This design was run with a modified .lib file in place of the original IHP SG13G2 PDK's. Gate delays, capacitances and power were changed (see the excerpt below), so these are not the results of the original IHP SG13G2. The PDK's .lef, .gds and wire RC files are unchanged.

File: config.mk
export PLATFORM = ihp-sg13g2
export DESIGN_NAME = dma_cmd_burst_gen
export DESIGN_NICKNAME = d
export VERILOG_FILES = /design/src/rtl/dma_pkg.sv /design/src/rtl/dma_cmd_fifo.sv /design/src/rtl/dma_cmd_burst_gen.sv
export SDC_FILE = /design/constraint.sdc
export NUM_CORES = 2
export LEC_CHECK = 0
export BUFFER_PORTS_ARGS = -buffer_cell sg13g2_buf_1
export CAP_MARGIN = 20
export CORE_MARGIN = 22
export CORE_UTILIZATION = 35
export DETAILED_ROUTE_END_ITERATION = 10
export GPL_TIMING_DRIVEN = 0
export LIB_FILES = /design/modified/sg13g2_stdcell_typ_1p20V_25C.lib
export PLACE_DENSITY = 0.62
export SKIP_LAST_GASP = 1
export SLEW_MARGIN = 20
export SYNTH_ARGS = -nofsm -noshare
export SYNTH_HDL_FRONTEND = slang
export SYNTH_HIERARCHICAL = 1
export SYNTH_SLANG_ARGS = --single-unit
File: constraint.sdc
create_clock -name clk -period 3.4 [get_ports clk]
set_clock_uncertainty 0.15 [all_clocks]
set_input_delay 0.51 -clock clk [delete_from_list [all_inputs] [get_ports clk]]
set_output_delay 0.51 -clock clk [all_outputs]
set_load 0.05 [all_outputs]
File: src/rtl/dma_pkg.sv
// Shared types and constants for the DMA command path.
package dma_pkg;

  localparam int DMA_ADDR_W  = 64;
  localparam int DMA_LEN_W   = 64;
  localparam int BOUNDARY_4K = 4096;

  localparam int CMDQ_FILL_LSB = 0;
  localparam int CMDQ_FILL_MSB = 7;
  localparam int CMDQ_FULL     = 8;
  localparam int CMDQ_EMPTY    = 9;
  localparam int CMDQ_OVF      = 10;

  typedef struct packed {
    logic [DMA_ADDR_W-1:0] src;
    logic [DMA_ADDR_W-1:0] dst;
    logic [DMA_LEN_W-1:0]  length;
  } dma_cmd_t;

  typedef enum logic [1:0] {
    BG_IDLE      = 2'd0,
    BG_LOAD      = 2'd1,
    BG_ISSUE     = 2'd2,
    BG_WAIT_DONE = 2'd3
  } bg_state_e;

endpackage

File: src/rtl/dma_cmd_fifo.sv
// Command queue: synchronous FIFO of dma_cmd_t with fill count and flush.
module dma_cmd_fifo
  import dma_pkg::*;
#(
  parameter int DEPTH = 8,
  localparam int AW   = $clog2(DEPTH)
) (
  input  logic        clk,
  input  logic        reset,
  input  logic        flush_i,
  input  logic        wr_en_i,
  input  dma_cmd_t    wr_data_i,
  input  logic        rd_en_i,
  output dma_cmd_t    rd_data_o,
  output logic [AW:0] count_o,
  output logic        full_o,
  output logic        empty_o
);

  dma_cmd_t      mem_q [DEPTH];
  logic [AW-1:0] wr_ptr_q, rd_ptr_q;
  logic [AW:0]   count_q;
  logic          push, pop;

  assign full_o  = (count_q == (AW+1)'(DEPTH));
  assign empty_o = (count_q == '0);
  assign push    = wr_en_i && !full_o;
  assign pop     = rd_en_i && !empty_o;

  always_ff @(posedge clk) begin
    if (reset || flush_i) begin
      wr_ptr_q <= '0;
      rd_ptr_q <= '0;
      count_q  <= '0;
    end else begin
      if (push) wr_ptr_q <= wr_ptr_q + AW'(1);
      if (pop)  rd_ptr_q <= rd_ptr_q + AW'(1);
      count_q <= count_q + (AW+1)'(push) - (AW+1)'(pop);
    end
  end

  always_ff @(posedge clk) begin
    if (push) mem_q[wr_ptr_q] <= wr_data_i;
  end

  assign rd_data_o = mem_q[rd_ptr_q];
  assign count_o   = count_q;

endmodule

File: src/rtl/dma_cmd_burst_gen.sv
// Splits queued DMA commands into line bursts that respect MAX_BURST and 4KB pages.
// state     | meaning
// IDLE      | waiting for a queued command; pops the head when present
// LOAD      | converts length to lines, loads burst address registers
// ISSUE     | presents bursts to the data mover until the last one is taken
// WAIT_DONE | waiting for the data mover to finish writing the last burst
module dma_cmd_burst_gen
  import dma_pkg::*;
#(
  parameter int ADDR_WIDTH     = 64,
  parameter int LEN_WIDTH      = 64,
  parameter int CMDQ_DEPTH     = 8,
  parameter int LINE_BYTES     = 64,
  parameter int MAX_BURST      = 4,
  parameter int BURSTCNT_WIDTH = 3
) (
  input  logic                      clk,
  input  logic                      reset,
  input  logic                      new_cmd,
  input  logic [ADDR_WIDTH-1:0]     cmd_src_addr,
  input  logic [ADDR_WIDTH-1:0]     cmd_dst_addr,
  input  logic [LEN_WIDTH-1:0]      cmd_xfer_length,
  input  logic                      sclr,
  input  logic                      clear_irq,
  output logic [63:0]               cmdq_status,
  output logic                      req_valid,
  input  logic                      req_ready,
  output logic [ADDR_WIDTH-1:0]     req_src_addr,
  output logic [ADDR_WIDTH-1:0]     req_dst_addr,
  output logic [BURSTCNT_WIDTH-1:0] req_burstcount,
  output logic                      req_last,
  input  logic                      done,
  output logic                      busy,
  output logic                      irq,
  output logic [63:0]               burst_cnt
);

  localparam int LINE_SHIFT = $clog2(LINE_BYTES);
  localparam int QAW        = $clog2(CMDQ_DEPTH);

  bg_state_e             state_q, state_d;
  dma_cmd_t              cmd_q, push_cmd, head_cmd;
  logic [ADDR_WIDTH-1:0] src_q, dst_q;
  logic [LEN_WIDTH-1:0]  rem_q, cmd_len;
  logic [63:0]           burst_cnt_q;
  logic                  irq_q, ovf_q;
  logic                  cmd_nonzero, pop, accept;
  logic                  q_full, q_empty;
  logic [QAW:0]          q_count;
  logic [12:0]           src_room, dst_room, bc_wide;

  assign cmd_nonzero = (cmd_xfer_length != '0);
  assign push_cmd    = '{src:    DMA_ADDR_W'(cmd_src_addr),
                         dst:    DMA_ADDR_W'(cmd_dst_addr),
                         length: DMA_LEN_W'(cmd_xfer_length)};

  dma_cmd_fifo #(.DEPTH(CMDQ_DEPTH)) u_cmdq (
    .clk       (clk),
    .reset     (reset),
    .flush_i   (sclr),
    .wr_en_i   (new_cmd && cmd_nonzero),
    .wr_data_i (push_cmd),
    .rd_en_i   (pop),
    .rd_data_o (head_cmd),
    .count_o   (q_count),
    .full_o    (q_full),
    .empty_o   (q_empty)
  );

  // Burst size is the tightest of: burst cap, lines left, and room before either 4KB page ends.
  always_comb begin
    src_room = (13'(BOUNDARY_4K) - {1'b0, src_q[11:0]}) >> LINE_SHIFT;
    dst_room = (13'(BOUNDARY_4K) - {1'b0, dst_q[11:0]}) >> LINE_SHIFT;
    bc_wide  = 13'(MAX_BURST);
    if (rem_q < LEN_WIDTH'(bc_wide)) bc_wide = rem_q[12:0];
    if (src_room < bc_wide)          bc_wide = src_room;
    if (dst_room < bc_wide)          bc_wide = dst_room;
  end

  always_comb begin
    state_d   = state_q;
    pop       = 1'b0;
    req_valid = 1'b0;
    case (state_q)
      BG_IDLE: begin
        if (!q_empty) begin
          pop     = 1'b1;
          state_d = BG_LOAD;
        end
      end
      BG_LOAD:      state_d = BG_ISSUE;
      BG_ISSUE: begin
        req_valid = 1'b1;
        if (req_ready && req_last) state_d = BG_WAIT_DONE;
      end
      BG_WAIT_DONE: if (done) state_d = BG_IDLE;
      default:      state_d = BG_IDLE;
    endcase
  end

  assign accept  = req_valid && req_ready;
  assign cmd_len = LEN_WIDTH'(cmd_q.length);

  always_ff @(posedge clk) begin
    if (reset || sclr) begin
      state_q     <= BG_IDLE;
      cmd_q       <= '0;
      src_q       <= '0;
      dst_q       <= '0;
      rem_q       <= '0;
      burst_cnt_q <= '0;
      irq_q       <= 1'b0;
      ovf_q       <= 1'b0;
    end else begin
      state_q <= state_d;
      if (pop) cmd_q <= head_cmd;
      if (state_q == BG_LOAD) begin
        src_q <= ADDR_WIDTH'(cmd_q.src);
        dst_q <= ADDR_WIDTH'(cmd_q.dst);
        rem_q <= (cmd_len >> LINE_SHIFT) + LEN_WIDTH'(|cmd_len[LINE_SHIFT-1:0]);
      end
      if (accept) begin
        src_q       <= src_q + (ADDR_WIDTH'(bc_wide) << LINE_SHIFT);
        dst_q       <= dst_q + (ADDR_WIDTH'(bc_wide) << LINE_SHIFT);
        rem_q       <= rem_q - LEN_WIDTH'(bc_wide);
        burst_cnt_q <= burst_cnt_q + 64'd1;
      end
      if (new_cmd && cmd_nonzero && q_full) ovf_q <= 1'b1;
      // done wins over a coincident clear so a completion is never lost
      if (state_q == BG_WAIT_DONE && done) irq_q <= 1'b1;
      else if (clear_irq)                  irq_q <= 1'b0;
    end
  end

  always_comb begin
    cmdq_status = '0;
    cmdq_status[CMDQ_FILL_MSB:CMDQ_FILL_LSB] = 8'(q_count);
    cmdq_status[CMDQ_FULL]  = q_full;
    cmdq_status[CMDQ_EMPTY] = q_empty;
    cmdq_status[CMDQ_OVF]   = ovf_q;
  end

  assign req_src_addr   = src_q;
  assign req_dst_addr   = dst_q;
  assign req_burstcount = BURSTCNT_WIDTH'(bc_wide);
  assign req_last       = (state_q == BG_ISSUE) && (LEN_WIDTH'(bc_wide) == rem_q);
  assign busy           = !q_empty || (state_q != BG_IDLE);
  assign irq            = irq_q;
  assign burst_cnt      = burst_cnt_q;

endmodule

File: ihp-sg13g2_excerpts/config.mk
# From ihp-sg13g2/config.mk (excerpt)
# A value set with ?= is a default, which the design's own settings replace.
export DONT_USE_CELLS += \
sg13g2_lgcp_1 \
sg13g2_sighold \
sg13g2_slgcp_1 \
sg13g2_dfrbp_2
export MIN_ROUTING_LAYER    ?= Metal2
export MAX_ROUTING_LAYER    ?= Metal5
File: ihp-sg13g2_excerpts/tech.lef
# From ihp-sg13g2/lef/sg13g2_tech.lef (excerpt)
LAYER Metal1
  TYPE ROUTING ;
  DIRECTION HORIZONTAL ;
  PITCH 0.42 ;
  WIDTH 0.16 ;
END Metal1
LAYER Metal2
  TYPE ROUTING ;
  DIRECTION VERTICAL ;
  PITCH 0.48 ;
  WIDTH 0.20 ;
END Metal2
LAYER Metal3
  TYPE ROUTING ;
  DIRECTION HORIZONTAL ;
  PITCH 0.42 ;
  WIDTH 0.20 ;
END Metal3
LAYER Metal4
  TYPE ROUTING ;
  DIRECTION VERTICAL ;
  PITCH 0.48 ;
  WIDTH 0.20 ;
END Metal4
LAYER Metal5
  TYPE ROUTING ;
  DIRECTION HORIZONTAL ;
  PITCH 0.42 ;
  WIDTH 0.20 ;
END Metal5
# From ihp-sg13g2/lef/sg13g2_stdcell.lef (excerpt)
SITE CoreSite
  CLASS CORE ;
  SIZE 0.48 BY 3.78 ;
END CoreSite
File: ihp-sg13g2_excerpts/setRC.tcl
# From ihp-sg13g2/setRC.tcl (excerpt)
# kohm/um and pF/um, for estimates until the routed wires are extracted.
set_layer_rc -layer Metal2 -resistance 2.53519E-03 -capacitance 1.69121E-04
set_layer_rc -layer Metal3 -resistance 1.54329E-03 -capacitance 1.82832E-04
set_layer_rc -layer Metal4 -resistance 6.31424E-04 -capacitance 1.66454E-04
set_layer_rc -layer Metal5 -resistance 6.84051E-04 -capacitance 8.57431E-05
set_wire_rc -signal -resistance 2.07259E-03 -capacitance 1.73072E-04
set_wire_rc -clock -resistance 2.48603E-03 -capacitance 1.44812E-04
File: ihp-sg13g2_excerpts/modified/cells.lib
/* modified .lib (not the original values) */
/* An excerpt, not the whole library; the values are the modified ones that the flow read. It holds,
   for a selection of cell families, the type with the most total area after synthesis. Some cells
   of the worst setup path after layout are included. Some of that path's arcs have their delay
   table, with only the index points near the path's slews and loads. Further tables are examples,
   with their first few index points only. Everything else is left out. */
/* /design/modified/sg13g2_stdcell_typ_1p20V_25C.lib (modified) */
library (sg13g2_stdcell_typ_1p20V_25C) {
  delay_model : table_lookup;
  capacitive_load_unit (1,pf);
  leakage_power_unit : "1pW";
  time_unit : "1ns";
  voltage_unit : "1V";
  nom_voltage : 1.2;
  power_lut_template (POWER_7x7ds1) {
    variable_1 : input_transition_time;
    variable_2 : total_output_net_capacitance;
  }
  lu_table_template (TIMING_DELAY_7x7ds1) {
    variable_1 : input_net_transition;
    variable_2 : total_output_net_capacitance;
  }
  power_lut_template (passive_POWER_7x1ds1) {
    variable_1 : input_transition_time;
  }
  cell (sg13g2_a21oi_1) {
    area : 9.072;
    cell_leakage_power : 190.032;
    pin (Y) {
      direction : "output";
      function : "!((A1*A2)+B1)";
    }
    pin (A1) {
      direction : "input";
      capacitance : 0.00364684;
    }
    pin (A2) {
      direction : "input";
      capacitance : 0.00368988;
    }
    pin (B1) {
      direction : "input";
      capacitance : 0.00348273;
    }
  }
  cell (sg13g2_a21oi_2) {
    area : 14.5152;
    pin (Y) {
      direction : "output";
      function : "!((A1*A2)+B1)";
      timing () {
        related_pin : "A2";
        timing_sense : negative_unate;
        timing_type : combinational;
        cell_fall (TIMING_DELAY_7x7ds1) {
          index_1 ("0.0186, 0.0966");
          index_2 ("0.001, 0.0468");
          values ( \
            "0.0557934, 0.188957", \
            "0.0941197, 0.240177" \
          );
        }
      }
    }
    pin (A1) {
      direction : "input";
      capacitance : 0.00703378;
    }
    pin (A2) {
      direction : "input";
      capacitance : 0.00735714;
    }
    pin (B1) {
      direction : "input";
      capacitance : 0.00682453;
    }
  }
  cell (sg13g2_and2_1) {
    area : 9.072;
    cell_leakage_power : 353.658;
    pin (X) {
      direction : "output";
      function : "(A*B)";
    }
    pin (A) {
      direction : "input";
      capacitance : 0.00340703;
    }
    pin (B) {
      direction : "input";
      capacitance : 0.0033984;
    }
  }
  cell (sg13g2_and3_1) {
    area : 12.7008;
    pin (X) {
      direction : "output";
      function : "(A*B*C)";
      timing () {
        related_pin : "C";
        timing_sense : positive_unate;
        timing_type : combinational;
        cell_rise (TIMING_DELAY_7x7ds1) {
          index_1 ("0.174, 0.3294");
          index_2 ("0.001, 0.0234");
          values ( \
            "0.209307, 0.31544", \
            "0.252738, 0.362964" \
          );
        }
      }
    }
    pin (A) {
      direction : "input";
      capacitance : 0.00339786;
    }
    pin (B) {
      direction : "input";
      capacitance : 0.00336931;
    }
    pin (C) {
      direction : "input";
      capacitance : 0.00338012;
    }
  }
  cell (sg13g2_buf_1) {
    area : 7.2576;
    cell_leakage_power : 269.173;
    pin (X) {
      direction : "output";
      function : "A";
      internal_power () {
        related_pin : "A";
        rise_power (POWER_7x7ds1) {
          index_1 ("0.0186, 0.0966");
          index_2 ("0.001, 0.0234");
          values ( \
            "0.00468582, 0.00502202", \
            "0.0044633, 0.00473887" \
          );
        }
      }
    }
    pin (A) {
      direction : "input";
      capacitance : 0.00210495;
    }
  }
  cell (sg13g2_buf_8) {
    area : 23.5872;
    pin (X) {
      direction : "output";
      function : "A";
      timing () {
        related_pin : "A";
        timing_sense : positive_unate;
        timing_type : combinational;
        cell_fall (TIMING_DELAY_7x7ds1) {
          index_1 ("0.0186, 0.0966");
          index_2 ("0.001, 0.1872");
          values ( \
            "0.0769098, 0.156872", \
            "0.122242, 0.20368" \
          );
        }
      }
    }
    pin (A) {
      direction : "input";
      capacitance : 0.00796618;
    }
  }
  cell (sg13g2_dfrbpq_1) {
    area : 48.9888;
    cell_leakage_power : 627.935;
    pin (Q) {
      direction : "output";
      function : "IQ";
      timing () {
        related_pin : "CLK";
        timing_sense : non_unate;
        timing_type : rising_edge;
        cell_fall (TIMING_DELAY_7x7ds1) {
          index_1 ("0.0186, 0.0966");
          index_2 ("0.001, 0.0234");
          values ( \
            "0.188228, 0.255124", \
            "0.234111, 0.301161" \
          );
        }
      }
    }
    pin (CLK) {
      direction : "input";
      capacitance : 0.00268659;
      internal_power () {
        rise_power (passive_POWER_7x1ds1) {
          index_1 ("0.0186, 0.0966");
          values ( \
            "0.00883744, 0.0085284" \
          );
        }
      }
    }
    pin (D) {
      direction : "input";
      capacitance : 0.00137703;
    }
    pin (RESET_B) {
      direction : "input";
      capacitance : 0.00493406;
    }
    ff (IQ,IQN) {
      clear : "RESET_B'";
      clocked_on : "CLK";
      next_state : "D";
    }
  }
  cell (sg13g2_inv_1) {
    area : 5.4432;
    cell_leakage_power : 80.6441;
    pin (Y) {
      direction : "output";
      function : "!(A)";
      timing () {
        related_pin : "A";
        timing_sense : negative_unate;
        timing_type : combinational;
        cell_rise (TIMING_DELAY_7x7ds1) {
          index_1 ("0.0186, 0.0966");
          index_2 ("0.001, 0.0234");
          values ( \
            "0.0228268, 0.0942356", \
            "0.0442151, 0.141391" \
          );
        }
      }
    }
    pin (A) {
      direction : "input";
      capacitance : 0.00395708;
    }
  }
  cell (sg13g2_mux2_1) {
    area : 18.144;
    cell_leakage_power : 391.679;
    pin (X) {
      direction : "output";
      function : "(!S*A0)+(S*A1)";
      timing () {
        related_pin : "A0";
        timing_sense : positive_unate;
        timing_type : combinational;
        cell_rise (TIMING_DELAY_7x7ds1) {
          index_1 ("0.0186, 0.0966");
          index_2 ("0.001, 0.0234");
          values ( \
            "0.104979, 0.198819", \
            "0.152169, 0.246451" \
          );
        }
      }
      internal_power () {
        related_pin : "S";
        rise_power (POWER_7x7ds1) {
          index_1 ("0.0186, 0.0966");
          index_2 ("0.001, 0.0234");
          values ( \
            "0.00980291, 0.010214", \
            "0.00970426, 0.0100945" \
          );
        }
      }
    }
    pin (A0) {
      direction : "input";
      capacitance : 0.00258591;
    }
    pin (A1) {
      direction : "input";
      capacitance : 0.00268269;
    }
    pin (S) {
      direction : "input";
      capacitance : 0.00469679;
    }
  }
  cell (sg13g2_nand2_1) {
    area : 7.2576;
    cell_leakage_power : 153.554;
    pin (Y) {
      direction : "output";
      function : "!(A*B)";
    }
    pin (A) {
      direction : "input";
      capacitance : 0.00337654;
    }
    pin (B) {
      direction : "input";
      capacitance : 0.0034844;
    }
  }
  cell (sg13g2_nand4_1) {
    area : 10.8864;
    pin (Y) {
      direction : "output";
      function : "!(A*B*C*D)";
      timing () {
        related_pin : "A";
        timing_sense : negative_unate;
        timing_type : combinational;
        cell_fall (TIMING_DELAY_7x7ds1) {
          index_1 ("0.0186, 0.0966");
          index_2 ("0.001, 0.0234");
          values ( \
            "0.051428, 0.212589", \
            "0.0749554, 0.242551" \
          );
        }
      }
    }
    pin (A) {
      direction : "input";
      capacitance : 0.00335911;
    }
    pin (B) {
      direction : "input";
      capacitance : 0.0035221;
    }
    pin (C) {
      direction : "input";
      capacitance : 0.00354401;
    }
    pin (D) {
      direction : "input";
      capacitance : 0.00350923;
    }
  }
  cell (sg13g2_nor2_1) {
    area : 7.2576;
    cell_leakage_power : 112.776;
    pin (Y) {
      direction : "output";
      function : "!(A+B)";
    }
    pin (A) {
      direction : "input";
      capacitance : 0.00304068;
    }
    pin (B) {
      direction : "input";
      capacitance : 0.00291906;
    }
  }
  cell (sg13g2_nor2_2) {
    area : 10.8864;
    pin (Y) {
      direction : "output";
      function : "!(A+B)";
      timing () {
        related_pin : "B";
        timing_sense : negative_unate;
        timing_type : combinational;
        cell_fall (TIMING_DELAY_7x7ds1) {
          index_1 ("0.0186, 0.0966");
          index_2 ("0.001, 0.0234");
          values ( \
            "0.0237085, 0.0571325", \
            "0.04636, 0.10446" \
          );
        }
      }
    }
    pin (A) {
      direction : "input";
      capacitance : 0.00580332;
    }
    pin (B) {
      direction : "input";
      capacitance : 0.00560432;
    }
  }
  cell (sg13g2_o21ai_1) {
    area : 9.072;
    cell_leakage_power : 271.01;
    pin (Y) {
      direction : "output";
      function : "!((A1+A2)*B1)";
      timing () {
        related_pin : "A2";
        timing_sense : negative_unate;
        timing_type : combinational;
        cell_rise (TIMING_DELAY_7x7ds1) {
          index_1 ("0.0966, 0.174");
          index_2 ("0.001, 0.0234");
          values ( \
            "0.137999, 0.395627", \
            "0.170411, 0.450268" \
          );
        }
      }
    }
    pin (A1) {
      direction : "input";
      capacitance : 0.00306811;
    }
    pin (A2) {
      direction : "input";
      capacitance : 0.00303995;
    }
    pin (B1) {
      direction : "input";
      capacitance : 0.00292076;
    }
  }
  cell (sg13g2_or3_1) {
    area : 12.7008;
    pin (X) {
      direction : "output";
      function : "(A+B+C)";
      timing () {
        related_pin : "B";
        timing_sense : positive_unate;
        timing_type : combinational;
        cell_fall (TIMING_DELAY_7x7ds1) {
          index_1 ("0.0186, 0.0966");
          index_2 ("0.001, 0.0234");
          values ( \
            "0.142199, 0.225434", \
            "0.173462, 0.256995" \
          );
        }
      }
    }
    pin (A) {
      direction : "input";
      capacitance : 0.00274988;
    }
    pin (B) {
      direction : "input";
      capacitance : 0.00267929;
    }
    pin (C) {
      direction : "input";
      capacitance : 0.00254726;
    }
  }
  cell (sg13g2_or4_1) {
    area : 14.5152;
    cell_leakage_power : 316.478;
    pin (X) {
      direction : "output";
      function : "(A+B+C+D)";
    }
    pin (A) {
      direction : "input";
      capacitance : 0.00274312;
    }
    pin (B) {
      direction : "input";
      capacitance : 0.00264698;
    }
    pin (C) {
      direction : "input";
      capacitance : 0.00261225;
    }
    pin (D) {
      direction : "input";
      capacitance : 0.00252523;
    }
  }
  cell (sg13g2_tiehi) {
    area : 7.2576;
    cell_leakage_power : 139.359;
    pin (L_HI) {
      direction : "output";
      function : "1";
    }
  }
  cell (sg13g2_xnor2_1) {
    area : 14.5152;
    cell_leakage_power : 280.464;
    pin (Y) {
      direction : "output";
      function : "!(A^B)";
      timing () {
        related_pin : "A";
        timing_sense : non_unate;
        timing_type : combinational;
        cell_rise (TIMING_DELAY_7x7ds1) {
          index_1 ("0.0186, 0.0966, 0.174");
          index_2 ("0.001, 0.0234");
          values ( \
            "0.0777864, 0.266573", \
            "0.117171, 0.312574", \
            "0.141637, 0.352305" \
          );
        }
      }
    }
    pin (A) {
      direction : "input";
      capacitance : 0.00713967;
    }
    pin (B) {
      direction : "input";
      capacitance : 0.00646215;
    }
  }
}
(results with the modified .lib)
# The excerpt's cells in the synthesized netlist
synth_cells_by_type:
  columns: ["lib_cell", "n", "total_area_um2"]
  rows:
  - ["dfrbpq_1", 2001, 98026.6]
  - ["mux2_1", 1754, 31824.6]
  - ["buf_1", 699, 5073.1]
  - ["nand2_1", 632, 4586.8]
  - ["a21oi_1", 368, 3338.5]
  - ["buf_8", 85, 2004.9]
  - ["nor2_1", 209, 1516.8]
  - ["o21ai_1", 131, 1188.4]
  - ["nand4_1", 96, 1045.1]
  - ["xnor2_1", 71, 1030.6]
  - ["and2_1", 81, 734.8]
  - ["inv_1", 89, 484.4]
  - ["and3_1", 33, 419.1]
  - ["or4_1", 18, 261.3]
  - ["or3_1", 18, 228.6]
  - ["a21oi_2", 6, 87.1]
  - ["nor2_2", 2, 21.8]
  - ["tiehi", 2, 14.5]
  - ["types not in the excerpt (21)", 1211, 24504.5]
  - ["all cells", 7506, 176391.5]

# Cell delays on the worst setup path of the routed design
# Loads are pin plus wire capacitance. Wire resistance can move a delay away from a plain table lookup.
layout_launch:
  kind: "reg2reg"
  launch_clock_arrival_ns: 0.5782
layout_arcs:
  columns: ["lib_cell", "arc", "edge_in_out", "wire_delay_in_ns", "input_transition_ns", "load_cap_pF", "cell_delay_ns", "out_arrival_ns"]
  rows:
  - ["dfrbpq_1", "CLK -> Q", "rise -> fall", 0.0000, 0.0310, 0.0117, 0.2275, 0.8056]
  - ["buf_8", "A -> X", "fall -> fall", 0.0002, 0.0542, 0.0140, 0.1032, 0.9090]
  - ["or3_1", "B -> X", "fall -> fall", 0.0002, 0.0268, 0.0190, 0.2120, 1.1212]
  - ["nor4_2", "A -> Y", "fall -> rise", 0.0003, 0.0933, 0.0150, 0.2638, 1.3854]
  - ["and3_1", "C -> X", "rise -> rise", 0.0002, 0.2260, 0.0157, 0.2941, 1.6797]
  - ["buf_8", "A -> X", "rise -> rise", 0.0002, 0.1124, 0.0330, 0.1358, 1.8158]
  - ["nand4_1", "A -> Y", "rise -> fall", 0.0006, 0.0403, 0.0047, 0.0849, 1.9013]
  - ["buf_4", "A -> X", "fall -> fall", 0.0000, 0.0984, 0.0150, 0.1345, 2.0358]
  - ["a22oi_1", "A1 -> Y", "fall -> rise", 0.0002, 0.0348, 0.0101, 0.1555, 2.1915]
  - ["buf_8", "A -> X", "rise -> rise", 0.0001, 0.1643, 0.0366, 0.1580, 2.3497]
  - ["buf_8", "A -> X", "rise -> rise", 0.0007, 0.0452, 0.0070, 0.0867, 2.4371]
  - ["nor2_2", "B -> Y", "rise -> fall", 0.0001, 0.0226, 0.0046, 0.0304, 2.4675]
  - ["[3 not listed]", null, null, null, null, null, null, null]
  - ["buf_2", "A -> X", "fall -> fall", 0.0000, 0.0873, 0.0146, 0.1361, 3.1915]
  - ["a21o_1", "B1 -> X", "fall -> fall", 0.0002, 0.0440, 0.0100, 0.1736, 3.3653]
  - ["buf_8", "A -> X", "fall -> fall", 0.0001, 0.0644, 0.0447, 0.1222, 3.4876]
  - ["buf_8", "A -> X", "fall -> fall", 0.0007, 0.0395, 0.0094, 0.0927, 3.5810]
  - ["buf_8", "A -> X", "fall -> fall", 0.0001, 0.0243, 0.0195, 0.0881, 3.6692]
  - ["a21oi_2", "A1 -> Y", "fall -> rise", 0.0002, 0.0278, 0.0162, 0.1243, 3.7937]
  - ["buf_8", "A -> X", "rise -> rise", 0.0002, 0.1599, 0.0290, 0.1526, 3.9464]
  - ["buf_8", "A -> X", "rise -> rise", 0.0003, 0.0411, 0.0176, 0.0894, 4.0361]
  - ["buf_16", "A -> X", "rise -> rise", 0.0002, 0.0282, 0.0653, 0.0892, 4.1255]
  - ["a21oi_2", "A2 -> Y", "rise -> fall", 0.0005, 0.0360, 0.0075, 0.0837, 4.2097]
  - ["o21ai_1", "A2 -> Y", "fall -> rise", 0.0001, 0.1719, 0.0105, 0.2875, 4.4972]
  - ["a21oi_1", "A1 -> Y", "rise -> fall", 0.0002, 0.2365, 0.0094, 0.2046, 4.7021]
layout_capture:
  arrival_ns: 4.7022
  required_ns: 3.6311
  slack_ns: -1.0712

(results with the modified .lib)
==> results.md <==
- Cell Area, Synth: 0.176 mm²
- Worst min-delay path class: in2reg
- Clock sinks: 2001
- Largest net degree at the start of global routing: 17
- Post-route ant nets: 0
- Ys flop type: dfrbpq_1
- Worst Path Arrival: 4700 ps
- Placeable core region: 0.501 mm²
- Area occupied by multi-input gates: 0.0687 mm²
- Setup-failing EPs final: 189
- Fin cells: 10.9k
- CTS root buf: buf_16
- I/O Pins: 462
- Relative slew slack: 0.700
- Worst-Margin Slew: 752 ps
- Fin crit share: 1.32
- Leak Pwr: 44400 nW
- DRC violation count after routing: 0
- CTS tree: done
- Clock Latency Late Sink: 570 ps
- Failing checks: max-fanout violations, negative setup slack
- Placed cell count: 10.3k
- Final WL: 450000 µm
- Share of the synthesized area in the top cell type: 0.556
- Fraction of layout cells with a size suffix above 1: 0.0860
- Die area: 0.568 mm²
- FF+latch count, synth: 2001
- Peak supply drop: 13100 µV
- Clock Tree Buf Depth: 4
- Power consumption: 50.4 mW
- Post-DR vias/cell: 6.12
- Post-synthesis sequential area ratio: 0.556
- Die width: 754 µm
- Global-route usage over all layers: 0.0985
- # port buffers: 275
- Syn. warnings: 4
- Reg2reg end: req_dst_addr[22]
- H-Tree Depth: 6
- Hold path cells: 2
- Crit end category: flop
- CP Launch Point: rem_q[3]
- Fmax: 0.224 GHz
- Synth cell types: 39
- Clk slew on worst S/H paths: 30 ps
- Setup CP Type: reg2reg
- Gpl congestion: 0.514
- Grt ovf: 0
- Register area: 0.0980 mm²
- Routed len/inst: 41.2 µm
- Clock buffer count from CTS: 332
- Initial antenna violation count: 16
- Cells after Synth: 7506
- Core Rows: 187
- Most frequent cell after synthesis: dfrbpq_1
- Tap cells: 0
- Fill cells: 28.5k
- Post-DP HPWL: 348000 µm
- Pins over their fanout limit: 1
- Die height: 754 µm
- Req. time, crit path: 3630 ps
- CP endpoint: req_dst_addr[22]
- Status: complete, but fails checks
- Vias in the first global route: 70.2k
- Starting Density: 0.352
- First drt pass iteration count: 5
- Critical path startpoint category: flop
- Minimum clock period: 4470 ps
- Area grow syn2layout: 23.6%
- Worst Reg2Reg Path Length in Cells: 26
- Final Max Slew Viols: 0
- Final setup margin: -1070 ps
- Synth top cells by count: dfrbpq_1 (2001), mux2_1 (1754), buf_1 (699)
- Leading area contributor after synthesis: dfrbpq_1
- DR vias: 66.9k
- Post-synthesis average cell area: 23.5 µm²
- Fin. Hold Viols: 0
- Top cells by area, synth: dfrbpq_1 (56%), mux2_1 (18%), mux4_1 (8.3%)
- Pwr dens: 231 mW/mm²
- Max-cap violations: 0
- First-pass GRT wire length: 625000 µm
- DR iter-0 viols: 3916
- # nets final: 11.1k
- RR Startpoint: rem_q[3]
- FF-to-FF setup slack: -1070 ps
- RSZ-0062 raised after global routing: yes
- Worst-path fanout max: 6
kinds of logic after synthesis:
| group | Yosys count | share of synthesized area |
|---|---|---|
| muxes | 2138 | 0.263 |
| DFF | 2001 | 0.556 |
| and+or+nand+nor | 1522 | 0.0749 |
| buffers and inverters | 1064 | 0.0589 |
| AOI/OAI and AO/OA | 636 | 0.0353 |
| xor gates and xnor gates | 142 | 0.0117 |
| other | 3 | 0.000123 |
per-layer routing:
metal | wire (µm) | up-vias | track usage
Metal4 | 18200 | 152 | 0.00561
Metal3 | 202000 | 1891 | 0.163
Metal1 | - | 33400 | -
Metal5 | 1980 | - | 0.000489
Metal2 | 228000 | 31400 | 0.232
per-stage QoR:
step / hold slack [ps] / TNS, ps / cell area [µm²] / worst slack (ps) / utilization
after global routing: 0.199 / -132710 / 218000 / -1160 / 0.435
after CTS: 1.67 / -76380 / 216000 / -867 / 0.431
after global placement: 201 / -717120 / 194000 / -750 / 0.386
after floorplan: 172 / -2580 / 192000 / -167 / -
after detailed placement: 194 / -1181200 / 197000 / -1400 / 0.392
final: 186 / -108100 / 218000 / -1070 / 0.435
layout by cell type, fill, tap and decap left out, types with 81 or more instances in the layout:
cell,instances
buf_8,160
a21oi_1,317
nor2_1,188
nand4_1,96
dfrbpq_1,1995
buf_4,95
nand3_1,169
buf_16,379
buf_2,135
buf_1,1451
tiehi,2001
o21ai_1,131
dlygate4sd3_1,108
inv_1,86
and2_1,81
mux4_1,384
mux2_1,1754
nand2_1,613
report_power, final:
group | internal [mW] | switching, mW
Sequential | 27.0 | 0.505
Combinational | 1.94 | 1.84
Clock | 11.8 | 7.29
Total | 40.8 | 9.64
critical path, stage by stage (launching register included):
cell and delay [ps]:
dfrbpq_1 230, buf_8 100, or3_1 210, nor4_2 260, and3_1 290, buf_8 140
nand4_1 80, buf_4 130, a22oi_1 160, buf_8 160, buf_8 90, nor2_2 30
a221oi_1 280, buf_1 180, o21ai_1 130, buf_2 140, a21o_1 170, buf_8 120
buf_8 90, buf_8 90, a21oi_2 120, buf_8 150, buf_8 90, buf_16 90
a21oi_2 80, o21ai_1 290, a21oi_1 200
area by class of cell:
type	instances	area share
flip-flops and latches	2001	0.449
plain buffers	952	0.0458
diodes	4	0.0000998
clock inverters	2	0.0000749
inverters	90	0.00240
repair buffers	1039	0.0486
multi-input cells	4438	0.315
tie cells	2058	0.0685
clock buffers	337	0.0701
sequential cells by signal, summed over array words and instances (netlist names), named ones only:
| register | count |
|---|---|
| u_cmdq/wr_ptr_q | 3 |
| rem_q | 64 |
| req_dst_addr | 64 |
| u_cmdq/mem_q | 1536 |
| state_q | 2 |
| cmd_q | 128 |
| burst_cnt | 64 |
| u_cmdq/rd_ptr_q | 3 |
| ovf_q | 1 |
| cmd_len | 64 |
| irq | 1 |
| req_src_addr | 64 |
| u_cmdq/count_o | 4 |
worst min-delay path by stage:
stage / slack [ps] / endpoint / from
5_1_grt: 0.2 / u_cmdq/mem_q[2][67] / cmd_dst_addr[3]
3_5_place_dp: 190 / req_dst_addr[60] / cmd_q[124]
2_1_floorplan: 170 / req_dst_addr[60] / cmd_q[124]
6_report: 190 / u_cmdq/mem_q[6][73] / cmd_dst_addr[9]
4_1_cts: 2 / u_cmdq/mem_q[3][163] / cmd_src_addr[35]
3_3_place_gp: 200 / rem_q[63] / rem_q[63]
repair_timing:
action	in CTS	in global routing
setup endpoints to repair	599	408
pin swaps	174	141
gates resized for setup	233	187
endpoints found under the hold margin	699	29
setup buffers	137	113
hold buffers	101	7
Power figures use the tool's default switching activity.
